## config.mk

```make
export PLATFORM = asap7
export DESIGN_NAME = poci_display_ctrl_flat
export DESIGN_NICKNAME = d
export VERILOG_FILES = /design/src/rtl/if_poci.sv /design/src/rtl/poci_display_ctrl.sv /design/src/flat_wrapper.sv
export SDC_FILE = /design/constraint.sdc
export NUM_CORES = 1
export LEC_CHECK = 0
export BUFFER_PORTS_ARGS = -buffer_cell BUFx2_ASAP7_75t_R
export CAP_MARGIN = 20
export CORE_ASPECT_RATIO = 1.2
export CORE_MARGIN = 1
export CORE_UTILIZATION = 45
export CORNER = WC
export CTS_CLUSTER_DIAMETER = 10
export DETAILED_ROUTE_END_ITERATION = 10
export GPL_TIMING_DRIVEN = 0
export MAX_ROUTING_LAYER = M5
export PLACE_DENSITY = 0.67
export RECOVER_POWER = 100
export REMOVE_ABC_BUFFERS = 1
export SLEW_MARGIN = 20
export SYNTH_ARGS = -nofsm -noshare
export SYNTH_HDL_FRONTEND = slang
export SYNTH_SLANG_ARGS = --single-unit
```

## constraint.sdc

```tcl
# times in ps, capacitances in fF
create_clock -name pclk -period 681 [get_ports pclk]
set_input_delay 136.2 -clock pclk [delete_from_list [all_inputs] [get_ports pclk]]
set_output_delay 136.2 -clock pclk [all_outputs]
set_load 3 [all_outputs]
```

## src/rtl/if_poci.sv

```systemverilog
// Peripheral POCI bus bundle shared by the I/O slaves.
// Modport f is the slave (function) side, m the master side.
interface if_poci;
   logic        psel;
   logic        penable;
   logic        pwrite;
   logic [31:0] paddr;
   logic [31:0] pwdata;
   logic [31:0] prdata;
   logic        pready;
   logic        pslverr;

   modport f (input psel, penable, pwrite, paddr, pwdata,
              output prdata, pready, pslverr);
   modport m (output psel, penable, pwrite, paddr, pwdata,
              input prdata, pready, pslverr);
endinterface

```

## src/rtl/poci_display_ctrl.sv

```systemverilog
// POCI slave driving seven-segment digits and LED banks, with optional hex
// decoding, a tick-based blink engine and PWM brightness dimming.
module poci_display_ctrl #(
   parameter int NUM_HEX  = 4,
   parameter int NUM_LEDG = 8,
   parameter int NUM_LEDR = 10,
   parameter int PRESCALE = 50000,
   parameter int PWM_BITS = 4
) (
   input  logic                     pclk,
   input  logic                     presetn,
   if_poci.f                        bus,
   output logic [NUM_HEX-1:0][6:0]  hex,
   output logic [NUM_LEDG-1:0]      ledg,
   output logic [NUM_LEDR-1:0]      ledr
);

   localparam int PS_W   = $clog2(PRESCALE);
   localparam int HIDX_W = (NUM_HEX > 1) ? $clog2(NUM_HEX) : 1;
   localparam logic [PS_W-1:0] PS_LAST = PS_W'(PRESCALE - 1);
   localparam logic [6:0]      HEX_LIM = 7'(NUM_HEX);

   function automatic logic [6:0] seg_decode(input logic [3:0] n);
      logic [6:0] s;
      case (n)
         4'h0: s = 7'h3F;  4'h1: s = 7'h06;  4'h2: s = 7'h5B;  4'h3: s = 7'h4F;
         4'h4: s = 7'h66;  4'h5: s = 7'h6D;  4'h6: s = 7'h7D;  4'h7: s = 7'h07;
         4'h8: s = 7'h7F;  4'h9: s = 7'h6F;  4'hA: s = 7'h77;  4'hB: s = 7'h7C;
         4'hC: s = 7'h39;  4'hD: s = 7'h5E;  4'hE: s = 7'h79;  default: s = 7'h71;
      endcase
      return s;
   endfunction

   logic                decode_en;
   logic                blink_en;
   logic [7:0]          blink_period;
   logic [PWM_BITS-1:0] brightness;
   logic [NUM_LEDG-1:0] ledg_reg;
   logic [NUM_LEDR-1:0] ledr_reg;
   logic [6:0]          hex_reg [NUM_HEX];

   logic [PS_W-1:0]     presc;
   logic                tick;
   logic [7:0]          blink_cnt;
   logic [7:0]          blink_last;
   logic                phase;
   logic [PWM_BITS-1:0] pwm_cnt;
   logic                pwm_on;
   logic                on;
   logic [6:0]          seg [NUM_HEX];

   logic [9:0]          word;
   logic [5:0]          hex_idx;
   logic [HIDX_W-1:0]   hsel;
   logic                hex_hit;
   logic                mapped;
   logic                access;
   logic                wr;
   logic                rd;
   logic                ctrl_wr;
   logic [31:0]         rdata;
   logic                unused_bits;

   // Word-aligned decode of the low 12 address bits; HEX window starts at 0x100.
   assign word    = bus.paddr[11:2];
   assign hex_idx = word[5:0];
   assign hsel    = hex_idx[HIDX_W-1:0];
   assign hex_hit = (word[9:6] == 4'b0001) && ({1'b0, hex_idx} < HEX_LIM);
   assign mapped  = (word < 10'd4) || hex_hit;
   assign access  = bus.psel & bus.penable;
   assign wr      = access & bus.pwrite;
   assign rd      = bus.psel & ~bus.pwrite;
   assign ctrl_wr = wr && (word == 10'd0);

   assign unused_bits = ^{bus.paddr[31:12], bus.paddr[1:0], bus.pwdata};

   always_ff @(posedge pclk or negedge presetn) begin
      if (!presetn) begin
         decode_en    <= 1'b0;
         blink_en     <= 1'b0;
         blink_period <= 8'd1;
         brightness   <= '1;
         ledg_reg     <= '0;
         ledr_reg     <= '0;
         for (int i = 0; i < NUM_HEX; i++) hex_reg[i] <= '0;
      end else begin
         if (ctrl_wr) begin
            decode_en    <= bus.pwdata[0];
            blink_en     <= bus.pwdata[1];
            blink_period <= bus.pwdata[15:8];
            brightness   <= bus.pwdata[16 +: PWM_BITS];
         end
         if (wr && word == 10'd1) ledg_reg <= bus.pwdata[NUM_LEDG-1:0];
         if (wr && word == 10'd2) ledr_reg <= bus.pwdata[NUM_LEDR-1:0];
         if (wr && hex_hit)       hex_reg[hsel] <= bus.pwdata[6:0];
      end
   end

   always_comb begin
      rdata = '0;
      if (rd) begin
         if (hex_hit) begin
            rdata[6:0] = hex_reg[hsel];
         end else begin
            case (word)
               10'd0: begin
                  rdata[0]             = decode_en;
                  rdata[1]             = blink_en;
                  rdata[15:8]          = blink_period;
                  rdata[16 +: PWM_BITS] = brightness;
               end
               10'd1:   rdata[NUM_LEDG-1:0] = ledg_reg;
               10'd2:   rdata[NUM_LEDR-1:0] = ledr_reg;
               10'd3: begin
                  rdata[0]    = phase;
                  rdata[15:8] = blink_cnt;
               end
               default: rdata = '0;
            endcase
         end
      end
   end

   assign bus.prdata  = rdata;
   assign bus.pready  = 1'b1;
   assign bus.pslverr = access & ~mapped;

   // A CTRL write restarts the blink timing and takes priority over a tick.
   assign tick       = (presc == PS_LAST);
   assign blink_last = (blink_period == 8'd0) ? 8'd0 : blink_period - 8'd1;

   always_ff @(posedge pclk or negedge presetn) begin
      if (!presetn) begin
         presc     <= '0;
         blink_cnt <= '0;
         phase     <= 1'b1;
         pwm_cnt   <= '0;
      end else begin
         pwm_cnt <= pwm_cnt + 1'b1;
         if (ctrl_wr || tick) presc <= '0;
         else                 presc <= presc + 1'b1;
         if (ctrl_wr || !blink_en) begin
            blink_cnt <= '0;
            phase     <= 1'b1;
         end else if (tick) begin
            if (blink_cnt == blink_last) begin
               blink_cnt <= '0;
               phase     <= ~phase;
            end else begin
               blink_cnt <= blink_cnt + 8'd1;
            end
         end
      end
   end

   assign pwm_on = (&brightness) | (pwm_cnt < brightness);
   assign on     = phase & pwm_on;

   always_comb begin
      for (int i = 0; i < NUM_HEX; i++)
         seg[i] = decode_en ? seg_decode(hex_reg[i][3:0]) : hex_reg[i];
   end

   // Output register stage: segments are active-low, LEDs active-high.
   always_ff @(posedge pclk or negedge presetn) begin
      if (!presetn) begin
         hex  <= '1;
         ledg <= '0;
         ledr <= '0;
      end else begin
         for (int i = 0; i < NUM_HEX; i++) hex[i] <= ~(seg[i] & {7{on}});
         ledg <= ledg_reg & {NUM_LEDG{on}};
         ledr <= ledr_reg & {NUM_LEDR{on}};
      end
   end

endmodule

```

## src/flat_wrapper.sv

```systemverilog
// flat-port wrapper written by rule: the top's interface ports become plain ports
module poci_display_ctrl_flat 
#(
   parameter int NUM_HEX  = 4,
   parameter int NUM_LEDG = 8,
   parameter int NUM_LEDR = 10,
   parameter int PRESCALE = 50000,
   parameter int PWM_BITS = 4
)
  (pclk, presetn, hex, ledg, ledr, bus_psel, bus_penable, bus_pwrite, bus_paddr, bus_pwdata, bus_prdata, bus_pready, bus_pslverr);
  if_poci bus_i ();
  input  logic pclk;
  input  logic presetn;
  output logic [NUM_HEX-1:0][6:0] hex;
  output logic [NUM_LEDG-1:0] ledg;
  output logic [NUM_LEDR-1:0] ledr;
  input wire logic [$bits(bus_i.psel)-1:0] bus_psel;
  input wire logic [$bits(bus_i.penable)-1:0] bus_penable;
  input wire logic [$bits(bus_i.pwrite)-1:0] bus_pwrite;
  input wire logic [$bits(bus_i.paddr)-1:0] bus_paddr;
  input wire logic [$bits(bus_i.pwdata)-1:0] bus_pwdata;
  output wire logic [$bits(bus_i.prdata)-1:0] bus_prdata;
  output wire logic [$bits(bus_i.pready)-1:0] bus_pready;
  output wire logic [$bits(bus_i.pslverr)-1:0] bus_pslverr;
  assign bus_i.psel = bus_psel;
  assign bus_i.penable = bus_penable;
  assign bus_i.pwrite = bus_pwrite;
  assign bus_i.paddr = bus_paddr;
  assign bus_i.pwdata = bus_pwdata;
  assign bus_prdata = bus_i.prdata;
  assign bus_pready = bus_i.pready;
  assign bus_pslverr = bus_i.pslverr;
  poci_display_ctrl #(.NUM_HEX(NUM_HEX), .NUM_LEDG(NUM_LEDG), .NUM_LEDR(NUM_LEDR), .PRESCALE(PRESCALE), .PWM_BITS(PWM_BITS)) u_core (.pclk(pclk), .presetn(presetn), .bus(bus_i), .hex(hex), .ledg(ledg), .ledr(ledr));
endmodule
```

==> results.ini <==
[final_layout]
final_util=0.535
drive_above_1_share=0.307
synthToLayoutAreaGrowth_pct=17.2
design_area_um2=138
final_nets=1159
n_antenna_cell=0
largest_reg_flops=56
fill_cells=1442

[clock_tree]
insertion_delay_ps=125
h-tree-depth=4
clk_pin_slew_ps=22
cts_tree=done
cts_root_buf=BUFx4
cts_buffers=17
clock-sinks=135
clock_path_buffers=2

[placed_design]
port_buffers=101
post-dp-hpwl_mm=1.81
gp_congestion=0.625
place_area_um2=133

[pwr]
ir_drop_mv=1.27
p_per_area_mw_per_mm2=3070
p_leak_nw=1650
p_total_uw=425

[critical_path]
path_class=in2out
timing.critical_path.buf_inv=2
startpoint_type=input port
reg2reg_to=u_core.presc[15]
slowest_delay_ps=137
startpoint=bus_paddr[5]
arrival_ps=532
critical-path-top-delay-family=simple AND/OR/NAND/NOR gates
cp.depth=6
r2r_cells=6
cp_max_fo=10
critPathRequiredTime_ps=545
crit_path_top_delay_cell=OR5x2
cp-end-kind=output port
crit_end=bus_prdata[10]
path_cells=BUFx2 -> OR4x1 -> OR2x2 -> OR5x2 -> OAI22x1 -> BUFx2
crit_path_frequent_cell=BUFx2
r2r_start=u_core.presc[0]
rrSetupSlack_ps=69

[timing]
min_period_ps=668
clock.fmax_ghz=1.50
worstMarginPinSlew_ps=377
fin_tns_setup_ps=0
finClkSkew_ps=8.24
maxSlewHeadroom=-0.179
setup_viol=0
post-route-period-util=0.982
slew_viol_final=99
finalHoldViolations=0
rsz0062_at_grt=false

[die]
ios=149
dieArea_um2=332
start_util=0.457
die-height_um=19.7
fp.dieW_um=16.8
coreArea_um2=259
row_count=65

[synthesis]
syn_avg_cell_area_um2=0.137
synth_xor_area_frac=0.0339
synth-simple-area-share=0.249
synth_cells=861
yosysWarningCount=1
ys_types=38
synth-seq-cells=135
ys_seq_area_frac=0.433
yosys.area.top_type_share=0.433
synth_fa_ha_area_frac=0.00444
synth_compound_area_frac=0.197
synth_comb_area_leader=simple AND/OR/NAND/NOR gates
yosysTopAreaCell=DFFASRHQNx1
synthTopCellsByArea=DFFASRHQNx1 (43%), NAND2x1 (5.6%), NOR2x1 (5.6%)
syn-cell-area_um2=118

[job]
cap_violations=0

[drt]
drt-total-wl_mm=2.50
drc_errors=0
avgRoutedWirePerCell_um=2.03
vias=8380
antenna_left=0
viasPerCell=6.80
dr.pass1.iters=4
dr.first_iter.drc_count=205

[grt]
grt_start_max_net_pins=51
grt_pass1_wl_mm=3.92
grt_pass1_vias=7581
grt.overflow.total=0
grt_use_total=0.120

[worst_hold_path]
hold_path.class=in2async

[status]
outcome=finished, violations left
violations=slew limit

==> what timing repair did <==
item / 4_1_cts / 5_1_grt
setup buffers: 4 / 19
pin swaps: 0 / 0
hold buffers: 1 / 0
hold endpoints to repair: 2 / 0
endpoints found under the setup margin: 14 / 4
gates resized for setup: 10 / 3
==> worst reg2reg max path, delay by kind of cell (launching register included) <==
family	cells	stage delay (ps)
xor gates and xnor gates	1	56
and+or+nand+nor	5	404
DFF	1	117
==> metrics by stage <==
stage                     setup slack (ps)  cells  hold WS (ps)
after global placement                -212   1161          96.4
after detailed placement              -108   1177          96.0
after floorplan                      -33.7    930          91.7
after CTS                            0.467   1214          20.0
final                                 12.6   1233          22.9
after global routing                  1.61   1233          18.0
==> layout by cell type (no fill, tap or decap), types with 22 or more instances in the layout <==
cell / instances
NOR2x1: 76
OA21x2: 60
TIEHIx1: 136
BUFx2: 135
OR3x1: 37
NAND2x1: 76
INVx1: 87
DFFASRHQNx1: 135
AND3x1: 39
AO21x1: 62
AND2x2: 28
AO221x1: 22
==> routing by layer <==
layer / routed length [um] / vias to the layer above / global-route usage
M2: 910 / 4687 / 0.203
M7: 0 / - / -
M3: 1320 / 391 / 0.194
M4: 183 / 92 / 0.0246
M1: - / 3210 / -
M5: 92 / 0 / 0.0296
M6: 0 / 0 / -
==> worst min-delay path by stage <==
stage	cells after the start	slack, ps	end	from
floorplan	0	92	u_core.pwm_cnt[0]	u_core.pwm_cnt[0]
global placement	0	96	u_core.pwm_cnt[0]	u_core.pwm_cnt[0]
detailed placement	0	96	u_core.pwm_cnt[0]	u_core.pwm_cnt[0]
CTS	2	20	u_core.hex[9]	presetn
global route	2	18	u_core.hex[9]	presetn
finish	2	23	u_core.hex[10]	presetn
==> final cells by class <==
cell class | count | area, um2 | share of cell area
timing repair buffer | 141 | 10.7 | 0.0770
tie | 148 | 6.47 | 0.0467
clock buffer | 23 | 4.30 | 0.0311
sequential | 135 | 51.2 | 0.370
inverter | 89 | 3.99 | 0.0288
clock inverter | 9 | 0.773 | 0.00558
multi-input combinational | 558 | 57.3 | 0.414
tap | 130 | 3.79 | 0.0274
==> cell families after synthesis <==
family	after synthesis
AND/OR/NAND/NOR	322
AO/OA/AOI/OAI	207
buffers and inverters	166
flip-flops	135
XOR/XNOR	25
adder cells (fa/ha/maj)	4
other	2
==> power by group <==
group	internal, mW	switching (mW)
Clock	0.106	0.0754
Combinational	0.0258	0.0395
Sequential	0.168	0.00864
Total	0.300	0.123
==> cells in the mapped netlist <==
master / count
BUFx3: 2
OA211x2: 15
AO31x2: 1
OR3x1: 38
NOR3x1: 3
MAJx2: 4
AND3x1: 39
AO32x1: 1
TIEHIx1: 1
OAI22x1: 10
AOI211x1: 2
AO221x1: 22
NAND3x1: 4
OA22x2: 1
TIELOx1: 1
OA222x2: 4
XNOR2x2: 18
INVx1: 89
AO211x2: 3
AO21x1: 62
AND4x1: 9
OR2x2: 20
NOR2x1: 76
BUFx2: 74
OR4x1: 17
AND5x1: 3
DFFASRHQNx1: 135
OA21x2: 60
NAND2x1: 76
AOI21x1: 6
OR5x1: 8
AOI22x1: 1
OAI21x1: 16
AO22x1: 3
AND2x4: 1
AND2x2: 28
BUFx4: 1
XOR2x2: 7
Note: power is estimated with default switching activity, not from simulation.
